File: config.mk
export PLATFORM = ihp-sg13g2
export DESIGN_NAME = hyperram_wb_bridge
export DESIGN_NICKNAME = d
export VERILOG_FILES = /design/src/rtl/hyperram_pkg.sv /design/src/rtl/hyperram_wb_bridge.sv
export SDC_FILE = /design/constraint.sdc
export NUM_CORES = 1
export LEC_CHECK = 0
export BUFFER_PORTS_ARGS = -buffer_cell sg13g2_buf_2
export CORE_ASPECT_RATIO = 0.9
export CORE_MARGIN = 18
export CORE_UTILIZATION = 45
export CTS_CLUSTER_SIZE = 5
export DETAILED_ROUTE_END_ITERATION = 10
export PLACE_DENSITY = 0.77
export SLEW_MARGIN = 10
export SYNTH_ARGS = -nofsm -noshare
export SYNTH_HDL_FRONTEND = slang
export SYNTH_SLANG_ARGS = --single-unit
File: constraint.sdc
create_clock -name clk -period 1.6 [get_ports clk]
set_clock_uncertainty 0.05 [all_clocks]
set_input_delay 0.48 -clock clk [delete_from_list [all_inputs] [get_ports clk]]
set_output_delay 0.48 -clock clk [all_outputs]
set_load 0.1 [all_outputs]
File: src/rtl/hyperram_pkg.sv
// Shared types and constants for the HyperRAM Wishbone bridge.
// Holds the bridge FSM encoding and the config register field layout.
package hyperram_pkg;

    typedef enum logic [2:0] {
        IDLE,
        CFG_ACK,
        ISSUE,
        WAIT,
        ACK
    } state_t;

    localparam int CFG_WAIT_LO = 0;
    localparam int CFG_DONE_LO = 8;
    localparam int CFG_LAT_W   = 6;
    localparam int CFG_TIMED   = 16;
    localparam int CFG_RD_W    = 17;

    localparam logic [31:0] TIMEOUT_DATA = 32'hDEAD_BEEF;

    function automatic logic [31:0] byte_merge(
        input logic [31:0] old,
        input logic [31:0] wdat,
        input logic [3:0]  sel
    );
        logic [31:0] r;
        r = old;
        for (int i = 0; i < 4; i++) begin
            if (sel[i]) r[8*i +: 8] = wdat[8*i +: 8];
        end
        return r;
    endfunction

endpackage

File: src/rtl/hyperram_wb_bridge.sv
// Wishbone-classic slave feeding one HyperRAM core transaction per bus access.
// Also owns the core latency config register and a sticky timeout flag.
module hyperram_wb_bridge
    import hyperram_pkg::*;
#(
    parameter logic [31:0] ADDR_MASK    = 32'hFF00_0000,
    parameter logic [31:0] BASE_ADDR    = 32'h3000_0000,
    parameter logic [23:0] CFG_OFFSET   = 24'hFF_FFFC,
    parameter logic [5:0]  DEF_WAIT_LAT = 6'd6,
    parameter logic [5:0]  DEF_DONE_LAT = 6'd4,
    parameter logic [7:0]  TIMEOUT      = 8'd255
) (
    input  logic        clk,
    input  logic        rst,
    input  logic        wbs_cyc_i,
    input  logic        wbs_stb_i,
    input  logic        wbs_we_i,
    input  logic [3:0]  wbs_sel_i,
    input  logic [31:0] wbs_adr_i,
    input  logic [31:0] wbs_dat_i,
    output logic        wbs_ack_o,
    output logic [31:0] wbs_dat_o,
    output logic        hr_transaction_begin,
    output logic        hr_write_enable,
    output logic [31:0] hr_address,
    output logic [3:0]  hr_write_mask,
    output logic [31:0] hr_data_out,
    output logic [5:0]  hr_wait_latency,
    output logic [5:0]  hr_done_latency,
    output logic        hr_timed_read,
    input  logic        hr_done,
    input  logic [31:0] hr_read_data,
    output logic        err_timeout
);

    localparam logic [31:0] CFG_RST =
        {15'b0, 1'b0, 2'b0, DEF_DONE_LAT, 2'b0, DEF_WAIT_LAT};

    state_t      state;
    state_t      state_nx;
    logic [31:0] cfg;
    logic [31:0] rdata;
    logic [7:0]  cnt;
    logic        aborted;
    logic        hit;
    logic        req;
    logic        cfg_hit;
    logic        tmo;
    logic        in_core;
    logic [31:0] cfg_rd;

    assign hit     = (wbs_adr_i & ADDR_MASK) == BASE_ADDR;
    assign req     = wbs_cyc_i & wbs_stb_i & hit;
    assign cfg_hit = (wbs_adr_i & ~ADDR_MASK) == {8'h00, CFG_OFFSET};
    assign tmo     = cnt == (TIMEOUT - 8'd1);
    assign in_core = (state == ISSUE) || (state == WAIT);
    assign cfg_rd  = {err_timeout, 14'b0, cfg[CFG_RD_W-1:0]};

    assign hr_wait_latency = cfg[CFG_WAIT_LO +: CFG_LAT_W];
    assign hr_done_latency = cfg[CFG_DONE_LO +: CFG_LAT_W];
    assign hr_timed_read   = cfg[CFG_TIMED];

    always_ff @(posedge clk or negedge rst) begin
        if (!rst) state <= IDLE;
        else      state <= state_nx;
    end

    always_comb begin
        state_nx = state;
        unique case (state)
            IDLE: begin
                if (req) state_nx = cfg_hit ? CFG_ACK : ISSUE;
            end
            CFG_ACK: state_nx = IDLE;
            ISSUE:   state_nx = WAIT;
            WAIT: begin
                if (hr_done || tmo) state_nx = ACK;
            end
            ACK:     state_nx = IDLE;
            default: state_nx = IDLE;
        endcase
    end

    // An abandoned bus cycle still completes on the core side, but is never acked.
    always_comb begin
        wbs_ack_o            = 1'b0;
        wbs_dat_o            = 32'h0;
        hr_transaction_begin = 1'b0;
        unique case (state)
            CFG_ACK: begin
                wbs_ack_o = 1'b1;
                wbs_dat_o = cfg_rd;
            end
            ISSUE: hr_transaction_begin = 1'b1;
            ACK: begin
                if (wbs_cyc_i && !aborted) begin
                    wbs_ack_o = 1'b1;
                    wbs_dat_o = rdata;
                end
            end
            default: ;
        endcase
    end

    always_ff @(posedge clk or negedge rst) begin
        if (!rst) begin
            cfg         <= CFG_RST;
            err_timeout <= 1'b0;
        end else if (state == IDLE && req && cfg_hit) begin
            if (wbs_we_i) begin
                cfg         <= byte_merge(cfg, wbs_dat_i, wbs_sel_i);
                err_timeout <= 1'b0;
            end
        end else if (state == WAIT && !hr_done && tmo) begin
            err_timeout <= 1'b1;
        end
    end

    always_ff @(posedge clk or negedge rst) begin
        if (!rst) begin
            hr_write_enable <= 1'b0;
            hr_address      <= 32'h0;
            hr_write_mask   <= 4'h0;
            hr_data_out     <= 32'h0;
        end else if (state == IDLE && req && !cfg_hit) begin
            hr_write_enable <= wbs_we_i;
            hr_address      <= wbs_adr_i & ~ADDR_MASK;
            hr_write_mask   <= ~wbs_sel_i;
            hr_data_out     <= wbs_dat_i;
        end
    end

    always_ff @(posedge clk or negedge rst) begin
        if (!rst) begin
            cnt     <= 8'h0;
            aborted <= 1'b0;
            rdata   <= 32'h0;
        end else begin
            if (state == IDLE && req && !cfg_hit) begin
                cnt     <= 8'h0;
                aborted <= 1'b0;
            end
            if (in_core && !wbs_cyc_i) aborted <= 1'b1;
            if (state == WAIT) begin
                cnt <= cnt + 8'd1;
                if (hr_done) begin
                    if (!hr_write_enable) rdata <= hr_read_data;
                end else if (tmo) begin
                    rdata <= TIMEOUT_DATA;
                end
            end
        end
    end

endmodule
## Word level (Yosys, flattened, before mapping)

Index checks and enable logic that the tools add are counted.

- Add/subtract/negate cells: 1
- Equal/unequal tests: 11
- Multiplexer cells: 19
- Bitwise gates (word level): 3
- Reduce and logical (&&, ||, !) cells: 24

Operator list:

| operator | number |
|---|---|
| $mux W32 | 4 |
| $pmux W32 S2 | 1 |
| $eq A24 B24 Y1 const B | 1 |
| $mux W8 | 2 |
| $reduce_and A3 Y1 | 4 |
| $pmux W3 S3 | 1 |
| $add A8 B1 Y8 const B | 1 |
| $eq A8 B6 Y1 const B | 1 |
| $eq A8 B8 Y1 const B | 1 |
| $reduce_bool A2 Y1 | 4 |
| $logic_and A1 B1 Y1 | 7 |
| $mux W1 | 7 |
| $eq A3 B2 Y1 const B | 2 |
| $mux W3 | 2 |
| $ne A2 B2 Y1 const B | 3 |
| $logic_not A1 Y1 | 4 |
| $not A4 Y4 | 1 |
| $reduce_and A2 Y1 | 2 |
| $eq A3 B1 Y1 const B | 1 |
| $eq A3 B3 Y1 const B | 1 |
| $logic_not A3 Y1 | 1 |
| $and A1 B1 Y1 | 2 |
| $logic_or A1 B1 Y1 | 2 |
| $mux W2 | 1 |
| 2 further kinds | 2 |

- Flip-flop bits (word level): 123
- Input bits: 106
- Output and inout port bits: 117
- Word-level logic and storage cells: 70

## Logic depth before layout (Yosys ltp)

Gate-level depths: netlist of the first run.

- Depth after elaboration: 6
- Mapped depth: 8
- Gate-level depth less buffers: 5

## Worst setup path after synthesis of the first run

Ideal clock, no wire load.

- Path kind: input to output
- Start: input wbs_cyc_i
- End: output wbs_dat_o[10]
- Data arrival time: 1333 ps
- Data required time: 1070 ps
- Path slack: -263 ps
- Stages on the path: 5
- Path buffers: 1
- Cell sequence: nand2_1 > nor4_2 > buf_1 > nand2_1 > o21ai_1

- Cells in the longest elaborated chain, start to end: 3

Ends and longest elaborated chain:

| element | line | source |
|---|---|---|
| start: declaration | hyperram_wb_bridge.sv:15 | `input logic wbs_cyc_i,` |
| $logic_and A1 B1 Y1 | hyperram_wb_bridge.sv:96 | `if (wbs_cyc_i && !aborted) begin` |
| $mux W32 | hyperram_wb_bridge.sv:96 |  |
| $pmux W32 S2 | hyperram_wb_bridge.sv:89 | `unique case (state)` |
| end: declaration | hyperram_wb_bridge.sv:22 | `output logic [31:0] wbs_dat_o,` |

No other way between the ends.

## Worst setup path in the final report of the first run

- Start: input wbs_cyc_i
- End: output wbs_dat_o[12]

The elaborated chain is that of the path after synthesis.

==> results of run 1 <==
## report_power, final
| part | switching (W) | internal, W | total (W) |
|---|---|---|---|
| clock network | 0.00117 | 0.00297 | 0.00414 |
| registers | 0.000251 | 0.00485 | 0.00510 |
| logic | 0.000671 | 0.000421 | 0.00109 |
## Yosys cell counts, drive strengths merged
cell | number | share of area
nand4 | 6 | 0.0065
buf | 48 | 0.051
and3 | 1 | 0.0013
or3 | 2 | 0.0025
a22oi | 47 | 0.051
tielo | 1 | 0.00073
nor2 | 14 | 0.011
nor3 | 5 | 0.0067
nor2b | 6 | 0.0054
o21ai | 20 | 0.018
nand3 | 2 | 0.0018
nand2b | 4 | 0.0036
nand3b | 3 | 0.0038
nor4 | 5 | 0.0098
or2 | 1 | 0.00091
inv | 83 | 0.045
and4 | 1 | 0.0015
or4 | 1 | 0.0015
nand2 | 19 | 0.014
mux2 | 77 | 0.14
dfrbpq | 123 | 0.60
xnor2 | 2 | 0.0029
and2 | 16 | 0.015
a21oi | 4 | 0.0036
## sequential cells by signal, indices dropped and copies added (netlist names), 3 cells and up
signal,count
cfg,17
cnt,8
hr_address,24
hr_data_out,32
hr_write_mask,4
rdata,32
state,3
## final timing paths
check                           slack, ps                   from                            to
worst min-delay path                  230           wbs_sel_i[3]  hr_write_mask[3]$_DFFE_PN0P_
worst max register to register        200     cnt[4]$_DFFE_PN0P_         rdata[17]$_DFFE_PN0P_
min in group asynchronous             480                    rst     hr_address[4]$_DFFE_PN0P_
worst max-delay path                 -240              wbs_cyc_i                 wbs_dat_o[12]
worst min register to register        250  rdata[31]$_DFFE_PN0P_         rdata[31]$_DFFE_PN0P_
max in group asynchronous             560                    rst            cfg[9]$_DFFE_PN0P_
## cell families after synthesis
kind of cell           share of synthesized area
AO/OA/AOI/OAI                             0.0728
other                                   0.000726
AND/OR/NAND/NOR                           0.0843
XOR/XNOR                                 0.00291
flip-flops                                 0.603
buffers and inverters                     0.0961
multiplexers                               0.140
## through the flow
step           setup slack, ps  hold slack, ps  std cells
3_3_place_gp              -190             234        755
2_1_floorplan             -218             223        498
4_1_cts                   -238             208        813
3_5_place_dp              -236             244        756
6_report                  -241             226        815
5_1_grt                   -313             205        815
## metal layers
layer,share of wire,up-vias
Metal5,0.00069,-
Metal1,-,2365
Metal3,0.45,91
Metal2,0.53,2186
Metal4,0.017,8
## layout make-up
type / instances / area, µm²
Sequential cell: 123 / 6030
Inverter: 83 / 523
Tie cell: 8 / 58.1
Timing Repair Buffer: 311 / 4190
Multi-Input combinational cell: 236 / 3050
Clock buffer: 49 / 1500
Fill cell: 926 / 6500
Clock inverter: 5 / 27.2
## timing repair
action	in CTS	in global routing
resized for setup	11	8
pin swaps	14	5
endpoints found under the setup margin	34	34
setup buffers	3	2
==> impl_metrics.json, run 1 <==
{
  "layout-drive-gt1-share": 0.427,
  "fin_crit_ps": 1840,
  "syn_avg_cell_area_um2": 20.4,
  "worst_slack_ps": -241,
  "initial_core_util": 0.457,
  "crit_buf_inv": 5,
  "drc": 0,
  "maxCapViolations": 0,
  "drv_slew": 0,
  "grt_pass1_vias": 4944,
  "setup_viol": 33,
  "netlist_instances": 491,
  "grt_util_metal2": 0.246,
  "core_um2": 21900,
  "wirelength_metal2_um": 13900,
  "violations": "fanout limit, setup timing",
  "relSlewSlack": 0.905,
  "leakage_nw": 588,
  "vias_per_cell": 5.71,
  "final_hold_viol_count": 0,
  "grt_use_metal4": 0.000260,
  "top_usage_layer": "Metal2",
  "die_y_um": 177,
  "final_cell_mix": "193 x buf_2, 120 x dfrbpq_1, 76 x mux2_1",
  "synth_area_um2": 9990,
  "tightestPinTransition_ps": 237,
  "slowest_stage": "nor4_2",
  "drv_fanout": 1,
  "cts_tree": "built",
  "outcome": "finished with violations",
  "place_area_um2": 13700,
  "antenna_left": 0,
  "rsz0062_at_grt": "yes",
  "n_antenna_cell": 0,
  "cp_top_family": "buffers and inverters",
  "cts.sinks": 123,
  "die_w_um": 193,
  "ios": 223,
  "critPathCaptureType": "output port",
  "nNetsFinal": 918,
  "port-buffer-count": 214,
  "std_cell_rows": 37,
  "ir_drop_uv": 13600,
  "die_area_um2": 34200,
  "seq_area_frac_synth": 0.603,
  "timing.final.crit_share": 1.15,
  "crit_top_cell": "buf_2",
  "worst-path-stages": 8,
  "grt_max_degree": 17,
  "cp_max_fo": 7,
  "drt_iter0_markers": 234,
  "htreeDepth": 5,
  "worstPathArrival_ps": 1310,
  "yosys_warnings": 1,
  "dr_wl_metal4_um": 449,
  "fin_area_um2": 15400,
  "hpwl_um": 20600,
  "metal3_length_um": 11700,
  "syn_to_final_growth_pct": 53.9,
  "power.density_nw_per_um2": 672,
  "cts-root-buf": "buf_8",
  "critPathMaxStageDelay_ps": 190,
  "tapCellCount": 0,
  "max_freq_mhz": 543,
  "routed_wl_um": 26000,
  "holdPathStages": 2,
  "cts_buffers": 49,
  "path_class": "in -> out",
  "start_kind": "input port",
  "finalSetupTns_ps": -7030,
  "antenna_found_initial": 0,
  "dr.pass1.iters": 4,
  "required_ps": 1070,
  "reg2regPathDepth": 7,
  "ys_ff_latch": 123,
  "hold_buffers": 0,
  "clockBufferDepth": 3,
  "holdCritPathClass": "in -> reg",
  "use_metal3": 0.159,
  "clkTransAtPathRegs_ps": 20,
  "grt-ovfl-total": 0,
  "total_power_w": 0.0103,
  "yosysUniqueCellTypes": 31,
  "grtUsageTotal": 0.0991,
  "crit_chain": "buf_2 -> nand2_2 -> nor4_2 -> buf_8 -> buf_2 -> a22oi_1 -> inv_4 -> buf_16",
  "grt_pass1_wl_um": 38000,
  "vias": 4650,
  "routedWlPerCell_um": 31.9,
  "post-route-util": 0.703,
  "clk_latency_ps": 360,
  "gp_congestion": 0.567,
  "layout_commonest_cell": "buf_2"
}
No activity file was read; power rests on OpenSTA's default activity.
==> inputs of run 2 (changes only) <==
--- a/config.mk
+++ b/config.mk
@@ -11,6 +11,7 @@
 export CORE_UTILIZATION = 45
 export CTS_CLUSTER_SIZE = 5
 export DETAILED_ROUTE_END_ITERATION = 10
+export MAX_ROUTING_LAYER = Metal4
 export PLACE_DENSITY = 0.77
 export SLEW_MARGIN = 10
 export SYNTH_ARGS = -nofsm -noshare
==> run 2 against run 1 <==
The flow still finishes with violations (fanout limit, setup timing). Combinational power barely moved. Wire length fell by 0.15%. Hold slack worse by 1.2 ps. Design area unchanged.
==> impl_metrics.json, run 2 (synthesized netlist as in run 1, its figures left out) <==
{
  "cts_buffers": 49,
  "grt_max_degree": 17,
  "holdCritPathClass": "in -> reg",
  "rsz0062_at_grt": "yes",
  "switching_share": 0.202,
  "power.density_nw_per_um2": 671,
  "drt_iter0_markers": 195,
  "drv_slew": 0,
  "routedWlPerCell_um": 31.9,
  "worst_slack_ps": -231,
  "cts.sinks": 123,
  "die_y_um": 177,
  "fin_crit_ps": 1830,
  "grt_pass1_wl_um": 38000,
  "drc": 0,
  "wirelength_metal2_um": 14000,
  "post-place-ws_ps": -236,
  "start_kind": "input port",
  "setup_viol": 33,
  "std_cell_rows": 37,
  "grt_use_metal4": 0.000260,
  "post-route-util": 0.703,
  "grt-ovfl-total": 0,
  "hpwl_um": 20600,
  "cts_tree": "built",
  "worstPathArrival_ps": 1300,
  "cp_max_fo": 7,
  "grtUsageTotal": 0.137,
  "gp_congestion": 0.712,
  "grt_util_metal2": 0.246,
  "share_comb_of_total_power": 0.106,
  "maxCapViolations": 0,
  "timing.final.crit_share": 1.14,
  "finalNonFillerCells": 815,
  "violations": "fanout limit, setup timing",
  "critPathCaptureType": "output port",
  "htreeDepth": 5,
  "die_area_um2": 34200,
  "p_sw_w": 0.00209,
  "core_um2": 21900,
  "die_w_um": 193,
  "critPathMaxStageDelay_ps": 180,
  "layout-drive-gt1-share": 0.427,
  "antenna_left": 0,
  "required_ps": 1070,
  "seqPwrFrac": 0.494,
  "vias_per_cell": 5.66,
  "nNetsFinal": 918,
  "cp_top_family": "buffers and inverters",
  "vias": 4615,
  "final_cell_mix": "193 x buf_2, 120 x dfrbpq_1, 76 x mux2_1",
  "final_hold_viol_count": 0,
  "dp_cells": 756,
  "n_antenna_cell": 0,
  "clkPwrFrac": 0.400,
  "top_usage_layer": "Metal2",
  "ir_drop_uv": 13300,
  "initial_core_util": 0.457,
  "tapCellCount": 0,
  "antenna_found_initial": 0,
  "crit_chain": "buf_2 -> nand2_2 -> nor4_2 -> buf_8 -> buf_2 -> a22oi_1 -> inv_4 -> buf_16",
  "syn_to_final_growth_pct": 53.9,
  "max_freq_mhz": 546,
  "metal3_length_um": 11600,
  "tightestPinTransition_ps": 243,
  "dr_wl_metal4_um": 393,
  "port-buffer-count": 214,
  "crit_top_cell": "buf_2",
  "cts-root-buf": "buf_8",
  "hold_buffers": 0,
  "dr.pass1.iters": 4,
  "intPower_w": 0.00824,
  "routed_wl_um": 26000,
  "clk_latency_ps": 360,
  "outcome": "finished with violations",
  "clkTransAtPathRegs_ps": 30,
  "crit_buf_inv": 5,
  "grt_pass1_vias": 4965,
  "leakage_nw": 587,
  "largestRegisters": "hr_data_out (32), rdata (32), hr_address (24)",
  "slowest_stage": "nor4_2",
  "use_metal3": 0.159,
  "path_class": "in -> out",
  "clockBufferDepth": 3,
  "relSlewSlack": 0.903,
  "ios": 223,
  "layout_commonest_cell": "buf_2",
  "drv_fanout": 1
}
==> run 2: cell counts in the layout (fill, tap and decap cells not counted) <==
No cell type changed its count.
==> run 2: worst paths after layout <==
kind | cells after the start | slack [ps] | from | to
min | 2 | 220 | wbs_sel_i[3] | hr_write_mask[3]$_DFFE_PN0P_
max in group asynchronous | 4 | 550 | rst | cfg[9]$_DFFE_PN0P_
max | 8 | -230 | wbs_cyc_i | wbs_dat_o[12]
min in group asynchronous | 2 | 490 | rst | hr_write_enable$_DFFE_PN0P_
max reg2reg | 7 | 190 | cnt[4]$_DFFE_PN0P_ | rdata[17]$_DFFE_PN0P_
min reg2reg | 2 | 260 | rdata[31]$_DFFE_PN0P_ | rdata[31]$_DFFE_PN0P_
==> run 2: per-stage QoR <==
step	setup TNS [ps]	power, W	area [µm²]	hold WS, ps
after floorplan	-2580	0.00574	10200	223
after global placement	-13560	0.00607	13700	234
after detailed placement	-16990	0.00615	13700	244
after CTS	-7040	0.0103	15300	208
after global routing	-9150	0.0106	15400	203
final	-6660	0.0103	15400	224
==> run 2: repair_timing <==
action	CTS	global route
setup buffers	3	2
setup endpoints to repair	34	34
gates resized for setup	11	8
gates cloned	0	0
pin swaps	14	5
==> run 2: per-layer routing <==
layer | vias up | part of all wire
Metal4 | 0 | 0.015
Metal1 | 2361 | -
Metal2 | 2177 | 0.54
Metal3 | 77 | 0.45
Metal5 | - | 0
==> run 2: final cells by class <==
cell class | instances | area, µm²
clock buffers | 49 | 1500
inverters | 83 | 523
flip-flops and latches | 123 | 6030
tie cells | 8 | 58.1
multi-input cells | 236 | 3050
fillers | 929 | 6500
repair buffers | 311 | 4190
clock inverters | 5 | 27.2
==> run 2: power by group through the flow <==
| stage | Sequential [W] | Combinational, W | Clock (W) |
|---|---|---|---|
| floorplan | 0.00518 | 0.000560 | 0 |
| CTS | 0.00510 | 0.00105 | 0.00416 |
| global placement | 0.00509 | 0.000978 | 0 |
| global route | 0.00514 | 0.00118 | 0.00433 |
| detailed placement | 0.00512 | 0.00103 | 0 |
| finish | 0.00510 | 0.00109 | 0.00413 |
==> inputs of run 3 (changes only) <==
--- a/config.mk
+++ b/config.mk
@@ -11,8 +11,8 @@
 export CORE_UTILIZATION = 45
 export CTS_CLUSTER_SIZE = 5
 export DETAILED_ROUTE_END_ITERATION = 10
-export MAX_ROUTING_LAYER = Metal4
 export PLACE_DENSITY = 0.77
+export RECOVER_POWER = 100
 export SLEW_MARGIN = 10
 export SYNTH_ARGS = -nofsm -noshare
 export SYNTH_HDL_FRONTEND = slang
==> run 3 against run 2 <==
The run still ends with fanout limit, setup timing unresolved. Combinational power about the same. Wire length decreased by 0.22%. Non-clock buffer count unchanged. Critical path depth unchanged. Hold slack got worse by 0.92 ps. Design area decreased by 1.4%. Flip-flop and latch count unchanged. Core utilization decreased by 0.96 points. Die area unchanged. Critical path type unchanged. Largest cell class unchanged. Highest routed layer is now Metal5.
==> impl_metrics.json, run 3 (synthesized netlist as in run 1, its figures left out) <==
{
  "final_hold_viol_count": 0,
  "hold_end": "hr_write_mask[3]$_DFFE_PN0P_",
  "layout_commonest_cell": "buf_1",
  "cts.sinks": 123,
  "reg2regPathDepth": 7,
  "tightestPinTransition_ps": 448,
  "fillers": 970,
  "cp_max_fo": 7,
  "vias": 4614,
  "worstPathArrival_ps": 1310,
  "fin_area_um2": 15200,
  "routedWlPerCell_um": 31.8,
  "ios": 223,
  "largestRegisters": "hr_data_out (32), rdata (32), hr_address (24)",
  "maxCapViolations": 0,
  "seq_area_um2": 6030,
  "post-place-ws_ps": -236,
  "drv_fanout": 1,
  "worst_slack_ps": -242,
  "port-buffer-count": 214,
  "std_cell_rows": 37,
  "cts_buffers": 49,
  "syn_to_final_growth_pct": 51.8,
  "die_w_um": 193,
  "die_area_um2": 34200,
  "cts_tree": "built",
  "core_um2": 21900,
  "hpwl_um": 20600,
  "ir_drop_uv": 16500,
  "crit_buf_inv": 5,
  "path_class": "in -> out",
  "start_kind": "input port",
  "antenna_left": 0,
  "routed_wl_um": 25900,
  "clkTransAtPathRegs_ps": 30,
  "critPathCaptureType": "output port",
  "initial_core_util": 0.457,
  "vias_per_cell": 5.66,
  "relSlewSlack": 0.821,
  "rrSetupSlack_ps": 130,
  "critPathMaxStageDelay_ps": 190,
  "cts-root-buf": "buf_8",
  "grt-ovfl-total": 0,
  "violations": "fanout limit, setup timing",
  "clockBufferDepth": 3,
  "crit_start": "wbs_cyc_i",
  "grtUsageTotal": 0.0991,
  "tapCellCount": 0,
  "clk_latency_ps": 360,
  "die_y_um": 177,
  "required_ps": 1070,
  "multiInputGateArea_um2": 3020,
  "n_antenna_cell": 0,
  "hp-start": "wbs_sel_i[3]",
  "leakage_nw": 587,
  "antenna_found_initial": 0,
  "drt_iter0_markers": 220,
  "holdPathStages": 2,
  "holdCritPathClass": "in -> reg",
  "grt_max_degree": 17,
  "final_cell_mix": "142 x buf_1, 121 x dfrbpq_1, 115 x buf_2",
  "gp_congestion": 0.567,
  "rsz0062_at_grt": "yes",
  "drv_slew": 0,
  "slowest_stage": "nor4_2",
  "cp_top_family": "buffers and inverters",
  "max_freq_mhz": 543,
  "layout-drive-gt1-share": 0.321,
  "grt_pass1_vias": 4944,
  "crit_top_cell": "buf_2",
  "reg2reg_to": "cfg[0]$_DFFE_PN0P_",
  "htreeDepth": 5,
  "power.density_nw_per_um2": 680,
  "nNetsFinal": 918,
  "drc": 0,
  "grt_pass1_wl_um": 38000,
  "outcome": "finished with violations",
  "setup_viol": 33,
  "timing.final.crit_share": 1.15,
  "place_area_um2": 13700,
  "dr.pass1.iters": 4,
  "fin_crit_ps": 1840,
  "r2r_start": "state[0]$_DFFE_PN0P_",
  "crit_chain": "buf_2 -> nand2_2 -> nor4_2 -> buf_8 -> buf_2 -> a22oi_1 -> inv_4 -> buf_16"
}
## run 3: cell types whose count changed in the layout (fill, tap and decap cells not counted)
cell and change:
buf_4 -3, dfrbpq_2 -1, nor4_1 +2, buf_8 -1
dfrbpq_1 +1, nor3_1 +1, nor3_2 -1, buf_1 +82
buf_2 -78, nor4_2 -2
## run 3: worst max-delay path by stage
stage | to | depth (start not counted) | slack, ps
2_1_floorplan | wbs_dat_o[10] | 5 | -220
3_3_place_gp | wbs_dat_o[6] | 8 | -190
3_5_place_dp | wbs_dat_o[6] | 8 | -240
4_1_cts | wbs_dat_o[26] | 7 | -240
5_1_grt | wbs_dat_o[26] | 7 | -310
6_report | wbs_dat_o[12] | 8 | -240
## run 3: report_power, final
group	switching [W]	total [W]	internal, W
combinational	0.000664	0.00107	0.000405
clock	0.00118	0.00414	0.00297
sequential	0.000250	0.00510	0.00485
## run 3: repair_timing
| action | 4_1_cts | 5_1_grt |
|---|---|---|
| hold buffers | 0 | 0 |
| setup buffers | 3 | 2 |
| setup endpoints to repair | 34 | 34 |
| gates resized for setup | 11 | 8 |
| pin swaps | 14 | 5 |
## run 3: layout make-up
cell class	instances	share of cell area
Clock buffer	49	0.0991
Multi-Input combinational cell	236	0.199
Sequential cell	123	0.397
Inverter	83	0.0344
Timing Repair Buffer	311	0.264
Tie cell	8	0.00383
Clock inverter	5	0.00179
## run 3: through the flow
step | total power [W] | utilization | TNS, ps | instances | hold WS [ps]
global route | 0.0106 | 0.693 | -10980 | 815 | 205
global placement | 0.00607 | 0.626 | -13560 | 755 | 234
detailed placement | 0.00615 | 0.627 | -16990 | 756 | 244
floorplan | 0.00574 | - | -2580 | 498 | 223
finish | 0.0103 | 0.693 | -7020 | 815 | 223
CTS | 0.0103 | 0.699 | -7040 | 813 | 208
## run 3: metal layers
metal / vias to the layer above / wire, µm / GRT usage
Metal4: 4 / 367 / 0.000260
Metal1: 2367 / - / -
Metal5: - / 31 / 0
Metal3: 81 / 11600 / 0.159
Metal2: 2162 / 13900 / 0.246
